**src/rtl/slow_clock_pkg.sv**
```systemverilog
// Shared types and helpers for the slow-clock generator.
// Holds the mode encoding and the per-rate divisor rule.
package slow_clock_pkg;

    typedef enum logic [1:0] {
        RUN        = 2'd0,
        PAUSED     = 2'd1,
        STEP       = 2'd2,
        PAUSE_PEND = 2'd3
    } mode_t;

    function automatic int unsigned div_for_rate(
        input int unsigned div0,
        input int unsigned shift,
        input int unsigned k
    );
        int unsigned d;
        d = div0 >> (shift * k);
        return (d < 2) ? 2 : d;
    endfunction

endpackage

```
**src/rtl/slow_clock_ctrl_key_debounce.sv**
```systemverilog
// Key conditioner: 2-flop synchroniser plus stability counter.
// level only follows the key after DEBOUNCE_CYCLES identical samples.
module key_debounce #(
    parameter int unsigned DEBOUNCE_CYCLES = 1_000_000
) (
    input  logic clk,
    input  logic reset,
    input  logic key_n,
    output logic level
);

    localparam int unsigned CW =
        (DEBOUNCE_CYCLES > 1) ? $clog2(DEBOUNCE_CYCLES) : 1;
    localparam logic [CW-1:0] LAST = CW'(DEBOUNCE_CYCLES - 1);

    logic          sync1;
    logic          sync2;
    logic [CW-1:0] cnt;

    always_ff @(posedge clk or negedge reset) begin
        if (!reset) begin
            sync1 <= 1'b1;
            sync2 <= 1'b1;
            cnt   <= '0;
            level <= 1'b1;
        end else begin
            sync1 <= key_n;
            sync2 <= sync1;
            if (sync2 == level) begin
                cnt <= '0;
            end else if (cnt == LAST) begin
                cnt   <= '0;
                level <= sync2;
            end else begin
                cnt <= cnt + CW'(1);
            end
        end
    end

endmodule

```
**src/rtl/slow_clock_ctrl.sv**
```systemverilog
// Board slow-clock generator with run/pause and single-step keys.
// Define CYCLE_COUNT_EN to build the cycle_count tick counter.
module slow_clock_ctrl
    import slow_clock_pkg::*;
#(
    parameter int unsigned DIV0            = 100_000_000,
    parameter int unsigned NRATES          = 4,
    parameter int unsigned RATE_SHIFT      = 2,
    parameter int unsigned DEBOUNCE_CYCLES = 1_000_000,
    parameter int unsigned NCOUNT          = 16
) (
    input  logic                      clk,
    input  logic                      reset,
    input  logic [$clog2(NRATES)-1:0] rate_sel,
    input  logic                      key_run_n,
    input  logic                      key_step_n,
    output logic                      clk_slow,
    output logic                      tick,
    output mode_t                     mode,
    output logic [NCOUNT-1:0]         cycle_count
);

    localparam int unsigned DW = $clog2(DIV0 + 1);

    logic [DW-1:0] count;
    logic [DW-1:0] count_adv;
    logic [DW-1:0] count_next;
    logic [DW-1:0] div_q;
    logic [DW-1:0] div_eff;
    logic [DW-1:0] rate_div;
    logic [DW-1:0] hi;
    logic          fresh;
    logic          wrap;
    logic          clk_adv;
    logic          clk_next;
    logic          fall;
    logic          adv;
    logic          park;
    mode_t         mode_next;
    int unsigned   rate_k;

    logic run_level;
    logic step_level;
    logic run_prev;
    logic step_prev;
    logic run_press;
    logic step_press;

    key_debounce #(.DEBOUNCE_CYCLES(DEBOUNCE_CYCLES)) u_run_key (
        .clk   (clk),
        .reset (reset),
        .key_n (key_run_n),
        .level (run_level)
    );

    key_debounce #(.DEBOUNCE_CYCLES(DEBOUNCE_CYCLES)) u_step_key (
        .clk   (clk),
        .reset (reset),
        .key_n (key_step_n),
        .level (step_level)
    );

    assign run_press  = run_prev & ~run_level;
    assign step_press = step_prev & ~step_level;

    // Until the first edge after reset the live rate_sel sets the divisor.
    always_comb begin
        rate_k = (32'(rate_sel) >= NRATES) ? NRATES - 1 : 32'(rate_sel);
        rate_div = DW'(div_for_rate(DIV0, RATE_SHIFT, rate_k));
        div_eff = fresh ? rate_div : div_q;
        hi = div_eff - (div_eff >> 1);
        wrap = (count == div_eff - DW'(1));
        count_adv = wrap ? '0 : count + DW'(1);
        clk_adv = (count < hi);
        fall = clk_slow & ~clk_adv;
    end

    // adv steps the divider; park forces count=0 and a low output.
    always_comb begin
        mode_next = mode;
        adv       = 1'b0;
        park      = 1'b0;
        unique case (mode)
            RUN: begin
                if (run_press && !clk_slow) begin
                    mode_next = PAUSED;
                    park      = 1'b1;
                end else begin
                    adv = 1'b1;
                    if (run_press) begin
                        if (fall) begin
                            mode_next = PAUSED;
                            park      = 1'b1;
                        end else begin
                            mode_next = PAUSE_PEND;
                        end
                    end
                end
            end
            PAUSE_PEND: begin
                adv = 1'b1;
                if (run_press) begin
                    mode_next = RUN;
                end else if (fall) begin
                    mode_next = PAUSED;
                    park      = 1'b1;
                end
            end
            PAUSED: begin
                park = 1'b1;
                if (run_press) begin
                    mode_next = RUN;
                end else if (step_press) begin
                    mode_next = STEP;
                end
            end
            STEP: begin
                adv = 1'b1;
                if (wrap) begin
                    mode_next = PAUSED;
                    park      = 1'b1;
                end
            end
            default: mode_next = RUN;
        endcase
        count_next = park ? '0 : (adv ? count_adv : count);
        clk_next   = adv ? clk_adv : (park ? 1'b0 : clk_slow);
    end

    always_ff @(posedge clk or negedge reset) begin
        if (!reset) begin
            count     <= '0;
            div_q     <= DW'(2);
            fresh     <= 1'b1;
            clk_slow  <= 1'b0;
            tick      <= 1'b0;
            mode      <= RUN;
            run_prev  <= 1'b1;
            step_prev <= 1'b1;
        end else begin
            fresh     <= 1'b0;
            if (fresh || (adv && wrap)) begin
                div_q <= rate_div;
            end
            count     <= count_next;
            clk_slow  <= clk_next;
            tick      <= clk_next & ~clk_slow;
            mode      <= mode_next;
            run_prev  <= run_level;
            step_prev <= step_level;
        end
    end

`ifdef CYCLE_COUNT_EN
    always_ff @(posedge clk or negedge reset) begin
        if (!reset) begin
            cycle_count <= '0;
        end else if (clk_next && !clk_slow) begin
            cycle_count <= cycle_count + NCOUNT'(1);
        end
    end
`else
    assign cycle_count = '0;
`endif

endmodule

```
**config.mk**
```make
export PLATFORM = asap7
export DESIGN_NAME = slow_clock_ctrl
export DESIGN_NICKNAME = d
export VERILOG_FILES = /design/src/rtl/slow_clock_pkg.sv /design/src/rtl/slow_clock_ctrl_key_debounce.sv /design/src/rtl/slow_clock_ctrl.sv
export SDC_FILE = /design/constraint.sdc
export NUM_CORES = 1
export LEC_CHECK = 0
export BUFFER_PORTS_ARGS = -buffer_cell BUFx2_ASAP7_75t_R
export CELL_PAD_IN_SITES_DETAIL_PLACEMENT = 0
export CELL_PAD_IN_SITES_GLOBAL_PLACEMENT = 1
export CORE_MARGIN = 1.5
export CORE_UTILIZATION = 55
export CORNER = BC
export CTS_CLUSTER_DIAMETER = 10
export DETAILED_ROUTE_END_ITERATION = 6
export GPL_ROUTABILITY_DRIVEN = 0
export PLACE_DENSITY_LB_ADDON = 0.25
export SETUP_SLACK_MARGIN = 20.0
export SLEW_MARGIN = 0
export SYNTH_ARGS = -nofsm -noshare
export SYNTH_HDL_FRONTEND = slang
export SYNTH_SLANG_ARGS = --single-unit
```
**constraint.sdc**
```tcl
# times in ps, capacitances in fF
create_clock -name clk -period 880 [get_ports clk]
set_clock_uncertainty 10 [all_clocks]
set_input_delay 176 -clock clk [delete_from_list [all_inputs] [get_ports clk]]
set_output_delay 176 -clock clk [all_outputs]
set_load 3 [all_outputs]
```
Word level (Yosys, flattened, before mapping)
Cells that the tools add are included.

Output and inout bits: 20. Bits in latches: 0. ROM bits: 0. Bits in registers: 107. Input port bits: 6. Memory bits (writable): 0. Memories kept: 0. Word-level logic and storage cells: 84.

Eq/ne operators: 12. Shift-type cells: 1. Div/mod/pow operators: 0. $mul: 0. Add/sub/neg operators: 5. Reduce and logical (&&, ||, !) cells: 10. Muxes and demuxes: 28. Bitwise operators: 10. Magnitude comparators: 2.

Operators by type and width (count): two-way mux 27 bit (5); two-way mux 20 bit (4); adder 20 x 1 -> 20 bit (second input constant) (2); == test 20 bit (second input constant) (2); less-than comparator 32 x 2 -> 1 bit (second input constant) (1); right shift 27 x 3 -> 32 bit (first input constant) (1); adder 27 x 1 -> 27 bit (second input constant) (1); == test 27 bit (1); less-than comparator 27 bit (1); subtractor 27 x 1 -> 27 bit (second input constant) (1); subtractor 27 x 26 -> 27 bit (1); two-way mux 2 bit (8); != test 3 bit (second input constant) (3); two-way mux 1 bit (8); case mux 2 bit (4 select lines) (1); inverter 1 bit (6); AND 1 bit (4); == test 2 bit (second input constant) (2); case mux 1 bit (4 select lines) (1); AND reduction 2 bit (2); AND reduction 4 bit (1); == test 1 bit (2); == test 2 x 1 -> 1 bit (second input constant) (1); logical AND 1 bit (2); 7 further kinds (7).

Depth between registers and ports, before layout
Gate-level depths: netlist (run 1).

Word-level depth: 15. Mapped depth: 12. Gate-level depth less buffers: 9.

By module
A second synthesis (run 1) with hierarchy kept.

Cells, all modules: 715. Area, all modules: 97.322 sq um.

By module, submodules not included: slow_clock_ctrl (cells each 495, seq. area each 17.438 sq um, instances 1, area each 62.621 sq um); key_debounce (cells each 110, seq. area each 8.719 sq um, instances 2, area each 17.350 sq um).

Worst setup path before layout (run 1)
Ideal clock, no wire load.

Path type: input to register. Start: input port rate_sel[0]. End: register div_q[6]. Library setup time: 5.9 ps. Arrival time: 454.3 ps. Path buffers: 2. Data required time: 864.1 ps. Path slack: 409.7 ps. Stages on the path: 10. Cell sequence: BUFx2 AO22x1 BUFx2 OA211x2 OR2x2 AND5x1 AND5x1 AND5x1 NAND2x1 AO33x2.

Word-level cells in the longest chain between the ends: 8.

RTL lines: start, declared (line slow_clock_ctrl.sv:14) `input logic [$clog2(NRATES)-1:0] rate_sel,`; right shift 27 x 3 -> 32 bit (*) (line slow_clock_pkg.sv:18) `d = div0 >> (shift * k);`; less-than comparator 32 x 2 -> 1 bit (line slow_clock_pkg.sv:19) `return (d < 2) ? 2 : d;`; two-way mux 27 bit (*) (line slow_clock_pkg.sv:19); two-way mux 27 bit (line slow_clock_ctrl.sv:70) `div_eff = fresh ? rate_div : div_q;`; subtractor 27 x 1 -> 27 bit (line slow_clock_ctrl.sv:72) `wrap = (count == div_eff - DW'(1));`; == test 27 bit (line slow_clock_ctrl.sv:72); logical AND 1 bit (line slow_clock_ctrl.sv:142) `if (fresh || (adv && wrap)) begin`; logical OR 1 bit (line slow_clock_ctrl.sv:142); end signal, assigned (line slow_clock_ctrl.sv:143) `div_q <= rate_div;`; end, declared (line slow_clock_ctrl.sv:28) `logic [DW-1:0] div_q;`.

Every way passes the cells marked *; elsewhere a longest branch is shown, timed or not. A chain may end at the register's enable or synchronous reset.

Worst setup path in the final report (run 1)
Start: input port rate_sel[1]. End: register count[12].

Word-level cells in the longest chain between the ends: 13. Elaborated cells between the ends (all ways): 20. Those cells by class: 2 x add/sub; 2 x order compare; 1 x eq/ne; 1 x shift; 11 x mux; 2 x bitwise; 1 x reduce/logical.

RTL lines: right shift 27 x 3 -> 32 bit (*) (line slow_clock_pkg.sv:18); less-than comparator 32 x 2 -> 1 bit (line slow_clock_pkg.sv:19); two-way mux 27 bit (*) (line slow_clock_pkg.sv:19); two-way mux 27 bit (*) (line slow_clock_ctrl.sv:70); subtractor 27 x 26 -> 27 bit (line slow_clock_ctrl.sv:71) `hi = div_eff - (div_eff >> 1);`; less-than comparator 27 bit (line slow_clock_ctrl.sv:74) `clk_adv = (count < hi);`; inverter 1 bit (line slow_clock_ctrl.sv:75) `fall = clk_slow & ~clk_adv;`; AND 1 bit (line slow_clock_ctrl.sv:75); two-way mux 1 bit (line slow_clock_ctrl.sv:91, slow_clock_ctrl.sv:104); two-way mux 1 bit (line slow_clock_ctrl.sv:90) `if (run_press) begin`; two-way mux 1 bit (line slow_clock_ctrl.sv:85) `if (run_press && !clk_slow) begin`; case mux 1 bit (4 select lines) (line slow_clock_ctrl.sv:83) `unique case (mode)`; two-way mux 27 bit (*) (line slow_clock_ctrl.sv:126) `count_next = park ? '0 : (adv ? count_adv : count);`; via count_next[12] (line slow_clock_ctrl.sv:27) `logic [DW-1:0] count_next;`; end signal, assigned (line slow_clock_ctrl.sv:145) `count <= count_next;`; end, declared (line slow_clock_ctrl.sv:25) `logic [DW-1:0] count;`.

Mark *: on every way through the listed nets, which the timed path passes. The rest lies on a longest branch. The select of a mux whose other input is x is not followed.

==> results of run 1 <==
-- flip-flops by register name (all words and copies together), names as in the netlist --
register	flops
u_step_key.cnt	20
u_run_key.sync1	1
u_step_key.sync2	1
run_prev	1
fresh	1
count	27
u_run_key.sync2	1
u_step_key.sync1	1
div_q	12
step_prev	1
clk_slow	1
mode	2
u_step_key.level	1
tick	1
u_run_key.cnt	20
u_run_key.level	1
-- logic make-up (layout without fill, tap and decap cells) --
logic type                 Yosys count  count (layout)  synth area share, %
adders and majority gates            3               3               0.4269
DFF                                 92              92                37.82
other                                2             109              0.09488
buffers and inverters               94              71                6.183
and+or+nand+nor                    308             308                30.95
xor gates and xnor gates            52              52                9.045
AOI/OAI and AO/OA                  121             121                15.48
-- how the worst min path moves through the flow --
| stage | end | slack [ps] | depth (start not counted) |
|---|---|---|---|
| 2_1_floorplan | u_run_key.sync2 | 21 | 1 |
| 4_1_cts | u_run_key.sync2 | 20 | 1 |
| 6_report | u_run_key.sync2 | 19 | 1 |
| 3_3_place_gp | u_run_key.sync2 | 21 | 1 |
| 5_1_grt | u_step_key.sync2 | 23 | 1 |
| 3_5_place_dp | u_step_key.sync2 | 22 | 1 |
-- critical path, stage by stage --
cell and delay (ps):
BUFx2 27, NOR2x1 36, AO22x1 54, OR5x1 61, OA21x2 29, AO211x2 17
OR5x1 32, OR5x1 41, AND3x1 55, OA211x2 53
-- layer usage --
metal  global-route usage, %  vias to the layer above  routed length, um
M7                         0                        -                  0
M6                         0                        0                  0
M5                     2.653                        0                 50
M4                     1.634                       44                145
M3                     18.45                      382                933
M2                     20.18                     3628                683
M1                         -                     2390                  -
-- report_power, final --
part	leakage, nW	total (mW)	internal [mW]	switching, mW
clock network	1.65	0.109	0.0491	0.0599
registers	9.52	0.0993	0.0962	0.00309
logic	39.2	0.0530	0.0209	0.0320
-- cell usage in the layout (no fill, tap or decap), types with 2 or more instances in the layout --
cell type,netlist,final
AO32x1,5,5
BUFx3,1,2
AOI22x1,5,5
AND2x2,41,41
BUFx12,0,2
OAI21x1,27,27
OR3x1,47,47
OR2x2,28,28
DFFASRHQNx1,92,92
AND3x1,61,61
MAJx2,3,3
OA21x2,17,17
XNOR2x2,28,28
TIELOx1,1,17
INVx1,44,44
BUFx4,0,9
AOI211x1,3,3
OA22x2,3,3
NOR2x1,16,16
AO22x1,3,3
AND5x1,8,8
NOR3x1,4,4
OR4x1,11,11
AND4x1,16,16
AOI21x1,11,11
AO211x2,3,3
OA211x2,13,13
BUFx2,47,9
OA31x2,3,3
AO21x1,26,26
OR5x1,18,18
NAND2x1,55,55
TIEHIx1,1,92
XOR2x2,24,24
-- layout make-up --
type / instances / area (sq um) / share of cell area [%]
timing repair buffer: 11 / 0.8311 / 0.8386
clock buffer: 12 / 1.560 / 1.574
tie: 109 / 4.768 / 4.811
inverter: 44 / 1.925 / 1.942
multi-input combinational: 484 / 51.54 / 52.01
sequential: 92 / 34.88 / 35.19
clock inverter: 4 / 0.8602 / 0.8680
tap: 94 / 2.741 / 2.766
-- Yosys cell counts, drive strengths merged (13+ instances only) --
library cell / number / area share, %
AND2: 42 / 4.0
OAI21: 27 / 3.4
AND4: 16 / 1.8
BUF: 50 / 4.1
NOR2: 16 / 1.5
AND3: 61 / 5.8
OR3: 48 / 4.6
OR5: 18 / 2.3
XOR2: 24 / 4.2
XNOR2: 28 / 4.9
INV: 44 / 2.1
OR2: 28 / 2.7
DFFASRHQN: 92 / 38
OA211: 13 / 1.6
OA21: 17 / 1.9
NAND2: 55 / 5.2
AO21: 26 / 2.5
-- through the flow --
| stage | setup slack [ps] | instances |
|---|---|---|
| 6_report | 316.1 | 850 |
| 3_5_place_dp | 275.7 | 834 |
| 4_1_cts | 328.5 | 850 |
| 3_3_place_gp | 282.4 | 834 |
| 2_1_floorplan | 409.7 | 779 |
| 5_1_grt | 312.0 | 850 |
==> results.json, run 1 <==
{
  "r2r_start": "fresh",
  "power_uw": 261.3,
  "grt.total_usage_pct": 8.836,
  "ys_warn_count": 1,
  "cts_sinks": 92,
  "io-pin-count": 26,
  "start_util_pct": 56.30,
  "fin_crit_sh_pct": 64.09,
  "wirelength_um": 1813,
  "via_count": 6444,
  "worst_setup_path_end_kind": "flop",
  "syn_area_sq_um": 92.20,
  "worstSetupPathType": "in2reg",
  "tritoncts": "done",
  "fillers": 884,
  "rsz0062_at_grt": "false",
  "startpoint_type": "primary input",
  "finalNetCount": 757,
  "viasPerCell": 7.581,
  "first_iter_violations": 245,
  "maxSlewHeadroom_pct": 51.72,
  "ys.flop_type": "DFFASRHQNx1",
  "cp-startpoint": "rate_sel[1]",
  "rrSetupSlack_ps": 351,
  "grt_max_degree": 48,
  "fmax_mhz": 1773,
  "grt.overflow.total": 0,
  "synthToLayoutAreaGrowth_pct": 7.479,
  "hold_violations": 0,
  "clock_path_buffers": 2,
  "hold_path_class": "reg2reg",
  "cap_violations": 0,
  "worst_ir_drop_vdd_mv": 0.7661,
  "cp.required_ps": 915,
  "cts_resized": 0,
  "critPathMaxFanout": 23,
  "cts_made_buffers": 9,
  "grt_pass1_wl_um": 2886,
  "clk_latency_ps": 50,
  "dp_hpwl_um": 1332,
  "core_area_sq_um": 163.8,
  "cts_setup_buffers": 0,
  "setup_viol": 0,
  "first_global_vias": 5883,
  "post-route-util_pct": 60.51,
  "holdWs_ps": 19.18,
  "fin_crit_ps": 563.9,
  "yosysUniqueCellTypes": 39,
  "io_buffer_count": 9,
  "wl_per_cell_um": 2.133,
  "final_area_sq_um": 99.10,
  "r2r_cells": 10,
  "synth_cells": 672,
  "cp_data_arrival_time_ps": 599,
  "fin_setup_tns_ps": 0,
  "drt_pass1_iterations": 4,
  "drive_above_1_share_pct": 25.53,
  "placed_cell_area_sq_um": 96.68,
  "dieHeight_um": 15.95,
  "ant_nets": 0,
  "root_buffer": "BUFx4",
  "diodes": 0,
  "clk_pin_slew_ps": 23,
  "status": "finished clean",
  "timing.rr.end": "count[12]",
  "die_w_um": 15.95,
  "synth_area_per_cell_sq_um": 0.1372,
  "cts_hold_buf": 0,
  "ys_seq_area_share_pct": 37.82,
  "async_flop_share_pct": 100.0,
  "worst_slew_pin_slew_ps": 154.5,
  "synth_seq_cells": 92,
  "dieArea_sq_um": 254.3,
  "powerDensity_mw_per_mm2": 2637,
  "p_leak_nw": 50.35,
  "drc_errors": 0,
  "hp-start": "u_run_key.sync1",
  "rows": 47,
  "final_max_slew_viol_count": 0,
  "crit_path_end": "count[12]",
  "h-tree-depth": 3
}
Power figures use the tool's default switching activity.
==> run 2: changes to the inputs <==
- ABC_AREA: not set -> 1
- CORE_UTILIZATION: 55 -> 46
- clock period: 880 -> 480 ps (I/O delays scaled with it)
==> results.json, run 2 <==
{
  "ys_seq_area_share_pct": 32.24,
  "clk_latency_ps": 52,
  "hold_path_class": "reg2reg",
  "tritoncts": "done",
  "critPathMaxFanout": 12,
  "hold_violations": 0,
  "dieHeight_um": 18.34,
  "first_iter_violations": 106,
  "io_buffer_count": 9,
  "worst_slack_ps": 55.74,
  "h-tree-depth": 3,
  "grt.overflow.total": 0,
  "cp.required_ps": 508,
  "synth_cells": 820,
  "finalNetCount": 927,
  "ys.flop_type": "DFFASRHQNx1",
  "slowest_delay_ps": 75,
  "viasPerCell": 6.329,
  "mostFrequentLayoutCells": "INVx1 (127), NAND2x1 (127), DFFASRHQNx1 (92), TIEHIx1 (92), NOR2x1 (83)",
  "final_max_slew_viol_count": 0,
  "drt_pass1_iterations": 4,
  "worst_setup_path_end_kind": "flop",
  "die_w_um": 18.34,
  "setup_viol": 0,
  "dp_hpwl_um": 1394,
  "crit_slowest_cell": "DFFASRHQNx1",
  "synth_area_leaders": "DFFASRHQNx1 (32%), NAND2x1 (10%), XOR2x2 (6.8%)",
  "fmax_mhz": 2357,
  "wl_m3_um": 885,
  "start_util_pct": 46.82,
  "ys_warn_count": 1,
  "yosysTopAreaCell": "DFFASRHQNx1",
  "via_count": 6569,
  "grt_pass1_wl_um": 2998,
  "grt.total_usage_pct": 6.680,
  "synth_comb_area_leader": "simple AND/OR/NAND/NOR gates",
  "fin_crit_sh_pct": 88.39,
  "worstPathCellList": "INVx3 -> NAND2x1 -> NAND2x2 -> NOR2x1 -> NAND2x2 -> NOR2x2 -> AOI21x1 -> XOR2x1 -> NAND2x2 -> NOR2x2 -> NAND3x1 -> NOR2x1 -> AOI21x1 -> NAND2x1 -> NAND2x1",
  "drc_errors": 0,
  "worst_slew_pin_slew_ps": 192.0,
  "synth-compound-area-share_pct": 13.58,
  "cts_made_buffers": 9,
  "cap_violations": 0,
  "maxSlewHeadroom_pct": 40.00,
  "fin_crit_ps": 424.3,
  "startpoint_type": "flop",
  "wl_m4_um": 76,
  "worstSetupPathType": "reg2reg",
  "clock_path_buffers": 2,
  "clk_pin_slew_ps": 24,
  "synth_area_per_cell_sq_um": 0.1319,
  "wl_m2_um": 806,
  "yosysUniqueCellTypes": 34,
  "p_leak_nw": 59.55,
  "largest_register_ffs": 27,
  "rows": 56,
  "cts_resized": 0,
  "cts_hold_buf": 0,
  "cp_data_arrival_time_ps": 452,
  "dieArea_sq_um": 336.2,
  "ant_nets": 0,
  "rsz0062_at_grt": "false",
  "fin_setup_tns_ps": 0,
  "syn_area_sq_um": 108.2,
  "diodes": 0,
  "status": "finished clean",
  "yosys.area_share.simple_pct": 37.56,
  "cts_sinks": 92,
  "wl_per_cell_um": 1.732,
  "wirelength_um": 1798,
  "top_register": "count",
  "core_area_sq_um": 231.1,
  "drive_above_1_share_pct": 17.82,
  "cts_setup_buffers": 0,
  "synthToLayoutAreaGrowth_pct": 7.951,
  "worst_ir_drop_vdd_mv": 1.663,
  "top_regs": "count x27, u_run_key.cnt x20, u_step_key.cnt x20",
  "io-pin-count": 26,
  "first_global_vias": 6129,
  "powerDensity_mw_per_mm2": 4122,
  "preCtsSetupSlack_ps": 35.37,
  "yosysTopAreaCellShare_pct": 32.24,
  "async_flop_share_pct": 100.0,
  "synth-xor-area-share_pct": 6.981,
  "grt_max_degree": 55,
  "netlist_top_cells_count": "INVx1 (127), NAND2x1 (127), DFFASRHQNx1 (92)",
  "synth_seq_cells": 92,
  "root_buffer": "BUFx4",
  "synthAdderAreaFrac_pct": 0.4852
}
## run 2: cell types whose count changed after synthesis, sizes merged, moves of 15 or more
| cell | before | now |
|---|---|---|
| OR2 | 28 | 5 |
| OAI21 | 27 | 56 |
| NOR2 | 16 | 88 |
| NAND3 | 1 | 21 |
| AND3 | 61 | 43 |
| OR3 | 48 | 0 |
| INV | 44 | 132 |
| AOI21 | 11 | 42 |
| XNOR2 | 28 | 0 |
| XOR2 | 24 | 47 |
| NOR3 | 4 | 41 |
| NAND2 | 55 | 133 |
| OR5 | 18 | 3 |
| AND2 | 42 | 25 |
## run 2: cell type report
cell class                 instances  area, sq um
tap                              112        3.266
clock buffer                       9       0.9185
multi-input combinational        554        63.41
clock inverter                     7        1.648
fill                            1263        114.3
tie                              109        4.768
timing repair buffer              23        1.997
inverter                         132        5.905
sequential                        92        34.88
## run 2: power breakdown
group / internal [mW] / switching (mW) / leakage, nW
registers: 0.182 / 0.00451 / 9.67
clock network: 0.0617 / 0.125 / 1.44
logic: 0.0327 / 0.0755 / 48.4
total: 0.276 / 0.205 / 59.5
## run 2: path summary, 6_finish.rpt
path | cells past startpoint | endpoint | start | slack [ps]
setup / recovery | 15 | div_q[17] | fresh | 56
hold / removal | 1 | u_run_key.sync2 | u_run_key.sync1 | 18
setup reg to reg | 15 | div_q[17] | fresh | 56
hold reg to reg | 1 | u_run_key.sync2 | u_run_key.sync1 | 18
max in group asynchronous | 2 | count[20] | reset | 297
min in group asynchronous | 1 | u_step_key.cnt[10] | reset | 67
## run 2: per-layer routing
layer | track usage, % | up-vias | part of all wire (%)
M7 | 0 | - | 0
M6 | 0 | 0 | 0
M5 | 1.321 | 0 | 1.7
M4 | 1.386 | 36 | 4.2
M3 | 13.11 | 162 | 49
M2 | 16.76 | 3727 | 45
M1 | - | 2644 | -
## run 2: kinds of logic after synthesis
group	Yosys count
other	2
xor gates and xnor gates	47
and+or+nand+nor	372
DFF	92
buffers and inverters	172
adders and majority gates	4
AOI/OAI and AO/OA	131
## run 2: stage by stage
stage               power (mW)  utilization, %  hold WS (ps)  std cells  area (sq um)
floorplan               0.2878               -         20.83        927         112.9
detailed placement      0.3007           49.43         21.38       1022         114.2
CTS                     0.4869           50.54         18.26       1038         116.8
global route            0.5024           50.54         19.88       1038         116.8
finish                  0.4814           50.54         18.45       1038         116.8
global placement        0.3006           49.43         20.99       1022         114.2
## run 2: worst max-delay path: cells and delay by family (launching register included)
kind | cells | cell delay [ps]
simple gates | 11 | 193
flops | 1 | 75
compound gates | 2 | 71
buf+inv | 1 | 34
xor+xnor | 1 | 15
==> run 3: changes to the inputs <==
- CORE_MARGIN: 1.5 -> 1
- SKIP_CTS_REPAIR_TIMING: not set -> 1
==> results.json, run 3 (same netlist as run 2, synthesis figures left out) <==
{
  "worst_slew_pin_slew_ps": 197.6,
  "fin_crit_ps": 415.8,
  "first_iter_violations": 89,
  "fin_setup_tns_ps": 0,
  "h-tree-depth": 3,
  "wirelength_um": 1783,
  "powerDensity_mw_per_mm2": 4113,
  "viasPerCell": 6.330,
  "synthToLayoutAreaGrowth_pct": 7.924,
  "tritoncts": "done",
  "preCtsSetupSlack_ps": 35.72,
  "setup_viol": 0,
  "finalNetCount": 927,
  "dieArea_sq_um": 300.5,
  "rows": 56,
  "io_buffer_count": 9,
  "dp_hpwl_um": 1359,
  "wl_per_cell_um": 1.718,
  "cp.required_ps": 507,
  "p_clk_share_pct": 38.7,
  "hold_path_class": "reg2reg",
  "switchingPower_uw": 195.2,
  "drc_errors": 0,
  "via_count": 6571,
  "top_regs": "count x27, u_run_key.cnt x20, u_step_key.cnt x20",
  "final_max_slew_viol_count": 0,
  "grt_pass1_wl_um": 2919,
  "critPathTopFamily": "simple AND/OR/NAND/NOR gates",
  "startpoint_type": "flop",
  "io-pin-count": 26,
  "worstPathCellList": "INVx3 -> NAND2x1 -> NAND2x2 -> NOR2x1 -> NAND2x2 -> NOR2x2 -> AOI21x1 -> OAI21x1 -> OAI21x1 -> NOR2x1 -> NAND2x1 -> NOR2x1 -> NAND2x1 -> OAI21x1 -> BUFx6f -> NOR3x1",
  "hold_violations": 0,
  "drive_above_1_share_pct": 17.82,
  "critPathBufInv": 2,
  "top_register": "count",
  "cap_violations": 0,
  "clk_latency_ps": 52,
  "slowest_delay_ps": 61,
  "cp_data_arrival_time_ps": 442,
  "regArea_sq_um": 34.88,
  "cts_made_buffers": 9,
  "root_buffer": "BUFx4",
  "comb_power_share_pct": 22.6,
  "core_area_sq_um": 231.1,
  "rsz0062_at_grt": "false",
  "worst_slack_ps": 64.18,
  "worst_ir_drop_vdd_mv": 2.800,
  "dieHeight_um": 17.34,
  "grt.overflow.total": 0,
  "p_leak_nw": 59.74,
  "grt_max_degree": 57,
  "fmax_mhz": 2405,
  "multi_input_area_sq_um": 63.41,
  "crit_slowest_cell": "DFFASRHQNx1",
  "ant_nets": 0,
  "die_w_um": 17.34,
  "maxSlewHeadroom_pct": 38.24,
  "first_global_vias": 6079,
  "fin_crit_sh_pct": 86.63,
  "worstSetupPathType": "reg2reg",
  "clk_pin_slew_ps": 25,
  "critPathMaxFanout": 20,
  "start_util_pct": 46.82,
  "holdWs_ps": 21.91,
  "status": "finished clean",
  "clock_path_buffers": 2,
  "mostFrequentLayoutCells": "INVx1 (127), NAND2x1 (127), DFFASRHQNx1 (92), TIEHIx1 (92), NOR2x1 (83)",
  "grt.total_usage_pct": 7.370,
  "cts_sinks": 92,
  "fillers": 1245,
  "largest_register_ffs": 27,
  "worst_setup_path_end_kind": "flop",
  "drt_pass1_iterations": 3,
  "diodes": 0,
  "p_seq_share_pct": 38.7,
  "swShare_pct": 40.65,
  "p_int_uw": 284.9
}
-- run 3: changes by cell type in the layout (fill, tap and decap cells not counted), sizes merged --
cell | before | now
BUF | 32 | 33
CKINVDC | 4 | 3
-- run 3: final timing paths --
kind,start,endpoint,slack (ps),cells after the start
worst max-delay path,fresh,count[4],64,16
worst min-delay path,u_run_key.sync1,u_run_key.sync2,22,1
worst min register to register,u_run_key.sync1,u_run_key.sync2,22,1
max in group asynchronous,reset,count[19],296,2
worst max register to register,fresh,count[4],64,16
min in group asynchronous,reset,u_step_key.cnt[14],72,1
-- run 3: power by group through the flow --
stage	clock network [mW]	logic, mW	registers, mW
6_report	0.186	0.108	0.186
5_1_grt	0.197	0.114	0.186
4_1_cts	0.190	0.108	0.186
3_5_place_dp	0	0.108	0.192
3_3_place_gp	0	0.108	0.192
2_1_floorplan	0	0.0965	0.191
-- run 3: layout make-up --
type                       count  share of cell area, %
tie                          109                  4.083
clock buffer                  10                 0.9865
inverter                     132                  5.057
sequential                    92                  29.87
multi-input combinational    554                  54.31
timing repair buffer          23                  1.811
tap                          112                  2.797
clock inverter                 6                  1.086
-- run 3: worst register-to-register path: cells and delay by family, from the launching register on --
| kind | cells | stage delay (ps) |
|---|---|---|
| flip-flops | 1 | 61 |
| AND/OR/NAND/NOR | 10 | 196 |
| buffers and inverters | 2 | 69 |
| AO/OA/AOI/OAI | 4 | 65 |
-- run 3: per-stage QoR --
| stage | utilization [%] | power [mW] | cells | instance area (sq um) |
|---|---|---|---|---|
| after global routing | 50.53 | 0.4977 | 1038 | 116.8 |
| after global placement | 49.41 | 0.3000 | 1020 | 114.2 |
| after CTS | 50.45 | 0.4845 | 1036 | 116.6 |
| after detailed placement | 49.41 | 0.3001 | 1020 | 114.2 |
| after floorplan | - | 0.2878 | 927 | 112.9 |
| final | 50.53 | 0.4802 | 1038 | 116.8 |
-- run 3: per-layer routing --
layer | wire length [um] | track usage (%) | up-vias
M1 | - | - | 2645
M2 | 796 | 18.89 | 3713
M3 | 877 | 14.36 | 185
M4 | 81 | 1.466 | 28
M5 | 27 | 1.369 | 0
M6 | 0 | 0 | 0
M7 | 0 | 0 | -
